===== config.mk =====
export PLATFORM = asap7
export DESIGN_NAME = tdm_demux4_flat
export DESIGN_NICKNAME = d
export VERILOG_FILES = /design/src/rtl/tdm_demux4_if.sv /design/src/rtl/tdm_demux4.sv /design/src/flat_wrapper.sv
export SDC_FILE = /design/constraint.sdc
export NUM_CORES = 1
export LEC_CHECK = 0
export CAP_MARGIN = 20
export CORE_MARGIN = 2
export CORE_UTILIZATION = 45
export CORNER = TC
export CTS_BUF_LIST = BUFx4_ASAP7_75t_R
export CTS_CLUSTER_DIAMETER = 50
export CTS_CLUSTER_SIZE = 24
export DETAILED_ROUTE_END_ITERATION = 10
export DONT_BUFFER_PORTS = 1
export RECOVER_POWER = 100
export SLEW_MARGIN = 20
export SYNTH_ARGS = -nofsm -noshare
export SYNTH_HDL_FRONTEND = slang
export SYNTH_SLANG_ARGS = --single-unit

===== constraint.sdc =====
# times in ps, capacitances in fF
create_clock -name clk -period 260 [get_ports clk]
set_input_delay 13 -clock clk [delete_from_list [all_inputs] [get_ports clk]]
set_output_delay 13 -clock clk [all_outputs]
set_load 1 [all_outputs]

===== src/rtl/tdm_demux4_if.sv =====
// Bus bundle for the 4-channel TDM demultiplexer: slot-word input stream and
// rebuilt channel/status outputs.
interface tdm_demux4_if #(
  parameter int unsigned WIDTH = 4
);
  logic [WIDTH-1:0] din;
  logic             din_valid;
  logic             sof;
  logic [WIDTH-1:0] A;
  logic [WIDTH-1:0] B;
  logic [WIDTH-1:0] C;
  logic [WIDTH-1:0] D;
  logic [1:0]       slot;
  logic             locked;
  logic             frame_valid;
  logic             sync_err;

  modport master (
    output din, din_valid, sof,
    input  A, B, C, D, slot, locked, frame_valid, sync_err
  );

  modport slave (
    input  din, din_valid, sof,
    output A, B, C, D, slot, locked, frame_valid, sync_err
  );
endinterface


===== src/rtl/tdm_demux4.sv =====
// Rebuilds four channels A..D from a TDM slot stream; a frame is committed to
// the outputs only when all four slots arrive in order.
module tdm_demux4 #(
  parameter int unsigned WIDTH = 4
) (
  input logic          clk,
  input logic          rst_n,
  tdm_demux4_if.slave  bus
);

  typedef enum logic [0:0] {StHunt, StLocked} state_e;

  state_e           r_state;
  logic [1:0]       r_slot;
  logic [WIDTH-1:0] r_sh0, r_sh1, r_sh2;
  logic [WIDTH-1:0] r_a, r_b, r_c, r_d;
  logic             r_frame_valid;
  logic             r_sync_err;

  always_ff @(posedge clk or negedge rst_n) begin
    if (!rst_n) begin
      r_state       <= StHunt;
      r_slot        <= 2'd0;
      r_sh0         <= '0;
      r_sh1         <= '0;
      r_sh2         <= '0;
      r_a           <= '0;
      r_b           <= '0;
      r_c           <= '0;
      r_d           <= '0;
      r_frame_valid <= 1'b0;
      r_sync_err    <= 1'b0;
    end else begin
      r_frame_valid <= 1'b0;
      r_sync_err    <= 1'b0;
      if (bus.din_valid) begin
        unique case (r_state)
          StHunt: begin
            if (bus.sof) begin
              r_sh0   <= bus.din;
              r_slot  <= 2'd1;
              r_state <= StLocked;
            end
          end
          StLocked: begin
            if (bus.sof) begin
              // sof anywhere but slot 0 abandons the partial frame and resyncs
              r_sync_err <= (r_slot != 2'd0);
              r_sh0      <= bus.din;
              r_slot     <= 2'd1;
            end else begin
              unique case (r_slot)
                2'd0: begin
                  r_sync_err <= 1'b1;
                  r_slot     <= 2'd0;
                  r_state    <= StHunt;
                end
                2'd1: begin
                  r_sh1  <= bus.din;
                  r_slot <= 2'd2;
                end
                2'd2: begin
                  r_sh2  <= bus.din;
                  r_slot <= 2'd3;
                end
                2'd3: begin
                  r_a           <= r_sh0;
                  r_b           <= r_sh1;
                  r_c           <= r_sh2;
                  r_d           <= bus.din;
                  r_frame_valid <= 1'b1;
                  r_slot        <= 2'd0;
                end
              endcase
            end
          end
        endcase
      end
    end
  end

  assign bus.A           = r_a;
  assign bus.B           = r_b;
  assign bus.C           = r_c;
  assign bus.D           = r_d;
  assign bus.slot        = r_slot;
  assign bus.locked      = (r_state == StLocked);
  assign bus.frame_valid = r_frame_valid;
  assign bus.sync_err    = r_sync_err;

endmodule


===== src/flat_wrapper.sv =====
// flat-port wrapper written by rule: the top's interface ports become plain ports
module tdm_demux4_flat 
#(
  parameter int unsigned WIDTH = 4
)
  (clk, rst_n, bus_din, bus_din_valid, bus_sof, bus_A, bus_B, bus_C, bus_D, bus_slot, bus_locked, bus_frame_valid, bus_sync_err);
  tdm_demux4_if #(.WIDTH(WIDTH)) bus_i ();
  input logic clk;
  input logic rst_n;
  input wire logic [$bits(bus_i.din)-1:0] bus_din;
  input wire logic [$bits(bus_i.din_valid)-1:0] bus_din_valid;
  input wire logic [$bits(bus_i.sof)-1:0] bus_sof;
  output wire logic [$bits(bus_i.A)-1:0] bus_A;
  output wire logic [$bits(bus_i.B)-1:0] bus_B;
  output wire logic [$bits(bus_i.C)-1:0] bus_C;
  output wire logic [$bits(bus_i.D)-1:0] bus_D;
  output wire logic [$bits(bus_i.slot)-1:0] bus_slot;
  output wire logic [$bits(bus_i.locked)-1:0] bus_locked;
  output wire logic [$bits(bus_i.frame_valid)-1:0] bus_frame_valid;
  output wire logic [$bits(bus_i.sync_err)-1:0] bus_sync_err;
  assign bus_i.din = bus_din;
  assign bus_i.din_valid = bus_din_valid;
  assign bus_i.sof = bus_sof;
  assign bus_A = bus_i.A;
  assign bus_B = bus_i.B;
  assign bus_C = bus_i.C;
  assign bus_D = bus_i.D;
  assign bus_slot = bus_i.slot;
  assign bus_locked = bus_i.locked;
  assign bus_frame_valid = bus_i.frame_valid;
  assign bus_sync_err = bus_i.sync_err;
  tdm_demux4 #(.WIDTH(WIDTH)) u_core (.clk(clk), .rst_n(rst_n), .bus(bus_i));
endmodule

==> out/metrics.csv, run 1 <==
metric,value,unit
Power Density,19600,mW/mm2
fin area,26.6,um2
Pre-antenna DRT Iters,2,
number of CTS-inserted buffers,5,
asr flop ratio synth,100,%
area of the mapped netlist,21.3,um2
IO buf count,0,
Final Skew,3.50,ps
sequential share of the synthesized area,58.6,%
worst min-delay path class,input pin to flip-flop,
CP max stage delay,85,ps
status,finished clean,
first-pass GRT wire length,630,um
Critical Path Source,u_core.bus.slot[0]$_DFFE_PN0P_,
Synth Instances,135,
"Req. time, crit path",298,ps
critical-path maximum fanout,9,
"Critical Path, Cell by Cell",OR5x1 > NAND2x1 > OA21x2 > BUFx2,
DIE AREA,119,um2
initial drt markers,15,
Final ANT Viol Nets,0,
most common flop cell mapped by yosys,DFFASRHQNx1,
Period minus WS final,249,ps
top post-synthesis cells by count,"DFFASRHQNx1, NAND2x1, OA21x2",
largest net degree at the start of global routing,27,
slowest CP cell,OR5x1,
placed insts,217,
YS warnings,1,
DR DRC count,0,
die height,10.9,um
RR Startpoint,u_core.bus.slot[0]$_DFFE_PN0P_,
period utilisation layout,95.8,%
worst r2r dst,u_core.r_sh1[3]$_DFFE_PN0P_,
max cap viols,0,
Switching Share,30.5,%
Max Fclk,4010,MHz
worst slew pin tran,114,ps
nets@finish,210,
final worst setup slack,10.8,ps
critical path endpoint,u_core.r_sh1[3]$_DFFE_PN0P_,
FF+latch area,12.5,um2
final setup fails,0,
Root Driver,BUFx4,
Inserted Diodes,0,
post-CTS setup buffers,0,
clock sink count,33,
Worst VDD drop,3270,uV
Yosys cell types,20,
layout cell share with drive strength beyond 1,38.9,%
clock share of power,17.7,%
NetSw,0.159,mW
Setup Slack @ Placement,18.0,ps
Critical Path Sink Type,flip-flop,
H-Tree Depth,2,
IO Count,29,
number of global-route vias before repair,1265,
top-count cell post-synth,DFFASRHQNx1,
via count,1381,
Internal Power,0.362,mW
"area leader, netlist",DFFASRHQNx1,
Starting Density,48.4,%
chip width,10.9,um
register bit total from synthesis,33,
Synth top area share,58.6,%
Mean Syn Cell Area,0.158,um2
Rel. slew slack,64.4,%
largest cells by area after synthesis,"DFFASRHQNx1, OA21x2, NAND2x1, INVx1, BUFx12f",
num rows,24,
RSZ-0062 raised after global routing,no,
clock buffer depth,2,
Post-Route WL,381,um
crit path launch type,flip-flop,
area of the multi-input gates,6.94,um2
Total GRT Usage,4.19,%
WL/cell,1.52,um
Fin Setup TNS,0,ps
clk slew on worst S/H paths,20,ps
post-layout util,60.4,%
post-DP HPWL,273,um
Pins Over Slew Limit,0,
FF-to-FF setup slack,11,ps
Reg power frac,50.5,%
Final GP Congestion,0.537,
combinational power share,31.9,%
final std cells w/o fill,251,
worst reg-to-reg path cell count,4,
P_leak,16.9,nW
Post-DP Area,24.0,um2
crit path kind,flip-flop to flip-flop,
TritonCTS clock tree,built,
residual overflow from global routing,0,
layout filler cell count,237,
drt via density,5.50,
Arrival @ worst endpoint,287,ps
Final Hold Fails,0,
clock latency on the worst-skew pair,54,ps
core area,44.1,um2
Layout area overhead,24.7,%
[timing repair]
| item | 4_1_cts | 5_1_grt |
|---|---|---|
| hold buffers | 25 | 1 |
| endpoints found under the hold margin | 53 | 3 |
| gates resized for setup | 0 | 1 |
| setup endpoints to repair | 0 | 1 |
[worst min-delay path by stage]
stage,end,startpoint,cells after the start
5_1_grt,u_core.r_sh2[3]$_DFFE_PN0P_,bus_din[3],3
6_report,u_core.bus.slot[1]$_DFFE_PN0P_,bus_din_valid,3
3_3_place_gp,u_core.bus.B[2]$_DFFE_PN0P_,rst_n,0
4_1_cts,u_core.bus.slot[1]$_DFFE_PN0P_,bus_din_valid,3
2_1_floorplan,u_core.bus.A[0]$_DFFE_PN0P_,rst_n,0
3_5_place_dp,u_core.bus.B[2]$_DFFE_PN0P_,rst_n,0
[power groups by stage]
| stage | registers [mW] | logic (mW) | clock network, mW |
|---|---|---|---|
| finish | 0.263 | 0.166 | 0.0921 |
| global route | 0.267 | 0.178 | 0.0986 |
| CTS | 0.264 | 0.171 | 0.0939 |
| detailed placement | 0.268 | 0.154 | 0 |
| global placement | 0.267 | 0.152 | 0 |
| floorplan | 0.266 | 0.131 | 0 |
[metal layers]
layer  vias to the layer above  routed length (um)  track usage (%)
M1                         522                   -                -
M2                         745                 131             8.55
M3                          97                 170             7.49
M4                          17                  66             3.15
M5                           0                  13             1.50
M6                           0                   0                0
M7                           -                   0                0
[logic make-up (layout without fill, tap and decap cells)]
group	count (synthesis)	in the layout	share of synthesized area (%)
AOI/OAI and AO/OA	35	35	16.8
DFF	33	33	58.6
other	1	33	0.205
buffers and inverters	29	65	8.74
and+or+nand+nor	37	37	15.6
[cells in the final DEF, fill, tap and decap left out]
master       netlist  layout
DFFASRHQNx1       33      33
NAND2x1           26      26
BUFx3              2       2
INVx2              1       3
BUFx4              0       6
NOR2x1             1       1
AND2x2             4       4
AOI21x1            1       1
OR3x1              1       1
BUFx6f             0       1
OR5x2              1       2
AO21x2             4       4
TIEHIx1            1      33
OR5x1              2       1
BUFx2              1      30
INVx3              1       1
INVx1             22      22
AND3x1             2       2
OAI21x1            2       2
AO21x1             2       2
OA21x2            26      26
[worst max-delay path, delay by kind of cell (launching register included)]
family	cells	cell delay (ps)
buf+inv	1	17
simple gates	2	108
flops	1	82
compound gates	1	24
[layout make-up]
class,instances,area share [%]
tie cells,33,5.42
inverters,24,4.11
multi-input cells,72,26.1
repair buffers,33,9.42
well taps,48,5.26
clock inverters,2,0.438
flip-flops and latches,33,47.0
clock buffers,6,2.30
[registers in the layout, summed over array words and instances (netlist names)]
register and cells:
u_core.bus.A 4, u_core.bus.B 4, u_core.bus.C 4, u_core.bus.D 4, u_core.bus.frame_valid 1, u_core.bus.locked 1
u_core.bus.slot 2, u_core.bus.sync_err 1, u_core.r_sh0 4, u_core.r_sh1 4, u_core.r_sh2 4
[per-stage QoR]
step / power, mW / hold slack (ps)
CTS: 0.529 / 1.02
global route: 0.545 / 0.564
floorplan: 0.397 / -8.16
detailed placement: 0.422 / -7.16
global placement: 0.419 / -7.25
finish: 0.522 / 0.940
Power figures use the tool's default switching activity.
==> run 2, diff against run 1 <==
--- a/config.mk
+++ b/config.mk
@@ -5,6 +5,7 @@
 export SDC_FILE = /design/constraint.sdc
 export NUM_CORES = 1
 export LEC_CHECK = 0
+export ABC_AREA = 1
 export CAP_MARGIN = 20
 export CORE_MARGIN = 2
 export CORE_UTILIZATION = 45
==> out/metrics.csv, run 2 <==
metric,value,unit,change
Pre-antenna DRT Iters,2,,unchanged
Inserted Diodes,0,,unchanged
largest net degree at the start of global routing,34,,+26%
Final GP Congestion,0.507,,-5.6%
fin area,33.6,um2,+26%
critical-path maximum fanout,6,,-3
register bit total from synthesis,33,,unchanged
H-Tree Depth,2,,unchanged
clock latency on the worst-skew pair,55,ps,about the same
initial drt markers,44,,+29
Period minus WS final,242,ps,-6.82 ps
WHS,1.70,ps,+0.759 ps
die height,12.1,um,+11%
final setup fails,0,,unchanged
Total GRT Usage,4.15,%,-0.038 points
M3 usage,8.55,%,+1.1 points
Power Density,17900,mW/mm2,-8.6%
NetSw,0.253,mW,+59%
IO Count,29,,unchanged
WL/cell,1.60,um,+5.3%
"Req. time, crit path",299,ps,about the same
clock share of power,15.0,%,-2.7 points
post-layout util,53.3,%,-7.1 points
M4 usage,2.23,%,-0.93 points
Mean Syn Cell Area,0.161,um2,+1.5%
chip width,12.1,um,+11%
Fin Setup TNS,0,ps,unchanged
grt M2 use,8.34,%,-0.21 points
hold_sp,bus_din_valid,,
Switching Share,42.0,%,+11 points
most frequent cells in the layout,"INVx1, DFFASRHQNx1, TIEHIx1, BUFx2",,
Final Skew,2.75,ps,-0.744 ps
most common flop cell mapped by yosys,DFFASRHQNx1,,
layout filler cell count,344,,+45%
number of CTS-inserted buffers,5,,unchanged
nets@finish,248,,+18%
IO buf count,0,,unchanged
drt via density,5.56,,+0.97%
core area,63.0,um2,+43%
layout cell share with drive strength beyond 1,28.6,%,-10 points
status,finished clean,,
period utilisation layout,93.2,%,-2.6 points
top post-synthesis cells by count,"DFFASRHQNx1, INVx1, NAND2x2, OAI21x1, NAND3x1",,
Internal Power,0.348,mW,-3.8%
first-pass GRT wire length,784,um,+24%
Starting Density,46.9,%,-1.5 points
FF-to-FF setup slack,18,ps,+7 ps
num rows,29,,+21%
YS warnings,1,,unchanged
RSZ-0062 raised after global routing,no,,
clk slew on worst S/H paths,21,ps,about the same
Reg power frac,39.1,%,-11 points
Synth top area share,42.3,%,-16 points
P_leak,19.3,nW,+14%
combinational power share,45.9,%,+14 points
asr flop ratio synth,100,%,unchanged
FF+latch area,12.5,um2,unchanged
Final ANT Viol Nets,0,,unchanged
via count,1661,,+20%
final worst setup slack,17.6,ps,+6.82 ps
Hold Path Sink,u_core.bus.locked$_DFFE_PN0P_,,
crit path launch type,flip-flop,,
DIE AREA,146,um2,+24%
area of the multi-input gates,13.4,um2,+94%
post-DP HPWL,354,um,+29%
Synth Instances,184,,+36%
Max Fclk,4130,MHz,+2.8%
Root Driver,BUFx4,,
Worst VDD drop,3370,uV,+2.9%
Final Hold Fails,0,,unchanged
Setup Slack @ Placement,22.8,ps,+4.86 ps
"area leader, netlist",DFFASRHQNx1,,
worst r2r dst,u_core.r_sh2[2]$_DFFE_PN0P_,,
Worst Hold Depth,3,,unchanged
sequential share of the synthesized area,42.3,%,-16 points
Arrival @ worst endpoint,281,ps,-6 ps
clock buffer depth,2,,unchanged
Critical Path Sink Type,flip-flop,,
worst min-delay path class,input pin to flip-flop,,
Post-Route WL,478,um,+25%
area of the mapped netlist,29.5,um2,+38%
TritonCTS clock tree,built,,
max cap viols,0,,unchanged
largest cells by area after synthesis,"DFFASRHQNx1, NAND2x2, NAND3x1, OAI21x1, INVx1",,
Top Usage Layer GRT,M3,,
Pins Over Slew Limit,0,,unchanged
worst reg-to-reg path cell count,6,,+2
residual overflow from global routing,0,,unchanged
post-CTS setup buffers,0,,unchanged
RR Startpoint,u_core.bus.slot[1]$_DFFE_PN0P_,,
Yosys cell types,22,,+10%
Rel. slew slack,56.8,%,-7.6 points
clock sink count,33,,unchanged
Layout area overhead,13.7,%,
number of global-route vias before repair,1568,,+24%
DR DRC count,0,,unchanged
Post-DP Area,31.3,um2,+30%
crit path kind,flip-flop to flip-flop,,
worst slew pin tran,138,ps,+24.2 ps
==> run 2: cell count changes after synthesis, moves of 7 or more <==
| cell | before | now |
|---|---|---|
| OA21x2 | 26 | 2 |
| AOI21x1 | 1 | 8 |
| INVx1 | 22 | 33 |
| OAI21x1 | 2 | 19 |
| NOR3x1 | 0 | 8 |
| NAND2x1 | 26 | 4 |
| NAND3x1 | 0 | 16 |
| NAND2x2 | 0 | 19 |
==> run 2: cell families (layout without fill, tap and decap cells) <==
logic type      Yosys count  count (layout)  share of synthesized area (%)
compound gates           35              35                           13.1
buf+inv                  47              72                           12.0
flops                    33              33                           42.3
other cells               1              33                          0.148
simple gates             68              68                           32.4
==> run 2: cell type report <==
type                       instances  share of cell area, %
clock buffer                       5                   1.52
tie                               33                   4.30
inverter                          38                   5.43
sequential                        33                   37.3
timing repair buffer              26                   5.91
tap                               58                   5.04
clock inverter                     3                  0.521
multi-input combinational        103                   40.0
==> run 2: routing by layer <==
layer  wire [um]  share of wire, %  vias to the layer above
M6             0                 0                        0
M5            11               2.3                        0
M7             0                 0                        -
M1             -                 -                      646
M2           177                37                      918
M3           241                50                       80
M4            47               9.8                       17
==> run 2: power by group through the flow <==
stage	registers [mW]	clock network [mW]	logic, mW
finish	0.235	0.0903	0.276
global route	0.238	0.0983	0.295
CTS	0.235	0.0920	0.283
detailed placement	0.240	0	0.265
global placement	0.239	0	0.263
floorplan	0.238	0	0.258
==> run 2: timing repair <==
action | 4_1_cts | 5_1_grt
gates resized for setup | 0 | 0
hold endpoints to repair | 53 | 0
hold buffers | 22 | 0
==> run 2: worst max path at each step <==
| stage | start | end | slack (ps) | depth (start not counted) |
|---|---|---|---|---|
| global route | u_core.bus.slot[1]$_DFFE_PN0P_ | u_core.r_sh2[3]$_DFFE_PN0P_ | 9 | 6 |
| floorplan | u_core.bus.slot[1]$_DFFE_PN0P_ | u_core.bus.A[0]$_DFFE_PN0P_ | 44 | 5 |
| CTS | u_core.bus.slot[1]$_DFFE_PN0P_ | u_core.r_sh2[2]$_DFFE_PN0P_ | 18 | 6 |
| detailed placement | u_core.bus.slot[1]$_DFFE_PN0P_ | u_core.bus.C[0]$_DFFE_PN0P_ | 23 | 4 |
| global placement | u_core.bus.slot[1]$_DFFE_PN0P_ | u_core.bus.D[1]$_DFFE_PN0P_ | 28 | 4 |
| finish | u_core.bus.slot[1]$_DFFE_PN0P_ | u_core.r_sh2[2]$_DFFE_PN0P_ | 18 | 6 |
==> run 2: worst max-delay path, cell delays in order (launching register included) <==
cell	delay (ps)
DFFASRHQNx1	85
INVx3	32
NAND2x2	28
INVx2	28
AOI21x1	20
NOR2x2	13
BUFx2	17
==> run 2: metrics by stage <==
stage / power, mW / std cells
after detailed placement: 0.505 / 269
after CTS: 0.610 / 299
after floorplan: 0.496 / 216
after global routing: 0.630 / 299
after global placement: 0.502 / 269
final: 0.601 / 299
==> run 3, diff against run 2 <==
--- a/config.mk
+++ b/config.mk
@@ -5,7 +5,6 @@
 export SDC_FILE = /design/constraint.sdc
 export NUM_CORES = 1
 export LEC_CHECK = 0
-export ABC_AREA = 1
 export CAP_MARGIN = 20
 export CORE_MARGIN = 2
 export CORE_UTILIZATION = 45
@@ -15,6 +14,7 @@
 export CTS_CLUSTER_SIZE = 24
 export DETAILED_ROUTE_END_ITERATION = 10
 export DONT_BUFFER_PORTS = 1
+export GPL_TIMING_DRIVEN = 0
 export RECOVER_POWER = 100
 export SLEW_MARGIN = 20
 export SYNTH_ARGS = -nofsm -noshare
==> out/metrics.csv, run 3 (synthesis results as in run 1) <==
metric,value,unit,change
first-pass GRT wire length,626,um,-20%
clock latency on the worst-skew pair,53,ps,about the same
clock buffer depth,2,,unchanged
critical path endpoint,u_core.bus.C[0]$_DFFE_PN0P_,,
final setup fails,0,,unchanged
critical-path maximum fanout,10,,+4
period utilisation layout,96.5,%,+3.2 points
DIE AREA,119,um2,-19%
Layout area overhead,24.0,%,
chip width,10.9,um,-10%
crit path kind,flip-flop to flip-flop,,
Pins Over Slew Limit,0,,unchanged
Total GRT Usage,4.17,%,+0.021 points
Power Density,19400,mW/mm2,+8.3%
number of global-route vias before repair,1251,,-20%
H-Tree Depth,2,,unchanged
"Req. time, crit path",297,ps,-2 ps
Period minus WS final,251,ps,+8.41 ps
crit path launch type,flip-flop,,
Root Driver,BUFx4,,
worst reg-to-reg path cell count,5,,-1
residual overflow from global routing,0,,unchanged
DR DRC count,0,,unchanged
status,finished clean,,
Final ANT Viol Nets,0,,unchanged
Worst VDD drop,2940,uV,-13%
num rows,24,,-17%
final std cells w/o fill,245,,-18%
post-CTS setup buffers,0,,unchanged
Final GP Congestion,0.513,,+1.1%
Pre-antenna DRT Iters,2,,unchanged
Final Hold Fails,0,,unchanged
Critical Path Source,u_core.bus.slot[1]$_DFFE_PN0P_,,
cts hold-fix bufs,22,,unchanged
RR Startpoint,u_core.bus.slot[1]$_DFFE_PN0P_,,
die height,10.9,um,-10%
post-DP HPWL,272,um,-23%
clock sink count,33,,unchanged
hold_sp,bus_din[3],,
Arrival @ worst endpoint,288,ps,+7 ps
RSZ-0062 raised after global routing,no,,
nets@finish,204,,-18%
Pwr Total,0.513,mW,-15%
via count,1355,,-18%
Rel. slew slack,59.9,%,+3.1 points
Critical Path Sink Type,flip-flop,,
max cap viols,0,,unchanged
IO buf count,0,,unchanged
Max Fclk,3990,MHz,-3.4%
Final Skew,2.73,ps,-0.0253 ps
worst slew pin tran,128,ps,-9.79 ps
cts repair resizes,0,,unchanged
WL/cell,1.58,um,-1.4%
post-layout util,60.0,%,+6.7 points
worst r2r dst,u_core.bus.C[0]$_DFFE_PN0P_,,
Inserted Diodes,0,,unchanged
worst min-delay path class,input pin to flip-flop,,
P_leak,17.5,nW,-9.5%
placed insts,215,,-20%
layout cell share with drive strength beyond 1,36.5,%,+7.9 points
most frequent cells in the layout,"DFFASRHQNx1, TIEHIx1, NAND2x1, OA21x2, BUFx2",,
Starting Density,48.4,%,+1.5 points
TritonCTS clock tree,built,,
largest net degree at the start of global routing,31,,-8.8%
WHS,2.23,ps,+0.531 ps
initial drt markers,12,,-73%
number of CTS-inserted buffers,5,,unchanged
IO Count,29,,unchanged
drt via density,5.53,,-0.44%
FF-to-FF setup slack,9,ps,-8 ps
Post-Route WL,386,um,-19%
clk slew on worst S/H paths,20,ps,about the same
core area,44.1,um2,-30%
Fin Setup TNS,0,ps,unchanged
-- run 3: final cells by class --
cell class / instances / area [um2]
plain buffers: 5 / 0.758
clock buffers: 6 / 0.612
clock inverters: 2 / 0.117
fillers: 252 / 17.6
inverters: 24 / 1.09
multi-input cells: 72 / 6.93
flip-flops and latches: 33 / 12.5
well taps: 48 / 1.40
tie cells: 33 / 1.44
repair buffers: 22 / 1.60
-- run 3: layer usage --
metal	vias up	track usage [%]	wire, um	share of wire [%]
M5	0	1.26	12	3.1
M3	74	7.89	182	47
M6	0	0	0	0
M4	16	2.99	45	12
M1	510	-	-	-
M2	755	8.34	146	38
M7	-	0	0	0
-- run 3: worst min path at each step --
stage	to	slack, ps	cells past startpoint
final	u_core.r_sh1[3]$_DFFE_PN0P_	2	3
after global routing	u_core.r_sh1[3]$_DFFE_PN0P_	0.6	3
after CTS	u_core.r_sh1[3]$_DFFE_PN0P_	2	3
after detailed placement	u_core.bus.C[2]$_DFFE_PN0P_	-7	0
after global placement	u_core.bus.B[2]$_DFFE_PN0P_	-7	0
after floorplan	u_core.bus.A[0]$_DFFE_PN0P_	-8	0
-- run 3: critical path: stages (launching register included) --
cell and delay, ps:
DFFASRHQNx1 80, OR5x2 75, INVx3 16, BUFx12f 22
BUFx12f 19, OA21x2 20
-- run 3: metrics by stage --
step,instance area (um2),setup slack [ps]
after global placement,24.1,13.8
after floorplan,22.7,27.2
after detailed placement,24.1,12.1
final,26.5,9.23
after global routing,26.5,0.332
after CTS,26.5,8.27
-- run 3: where the power goes --
part	switching, mW	internal [mW]
sequential	0.0344	0.232
clock	0.0488	0.0434
combinational	0.0737	0.0810
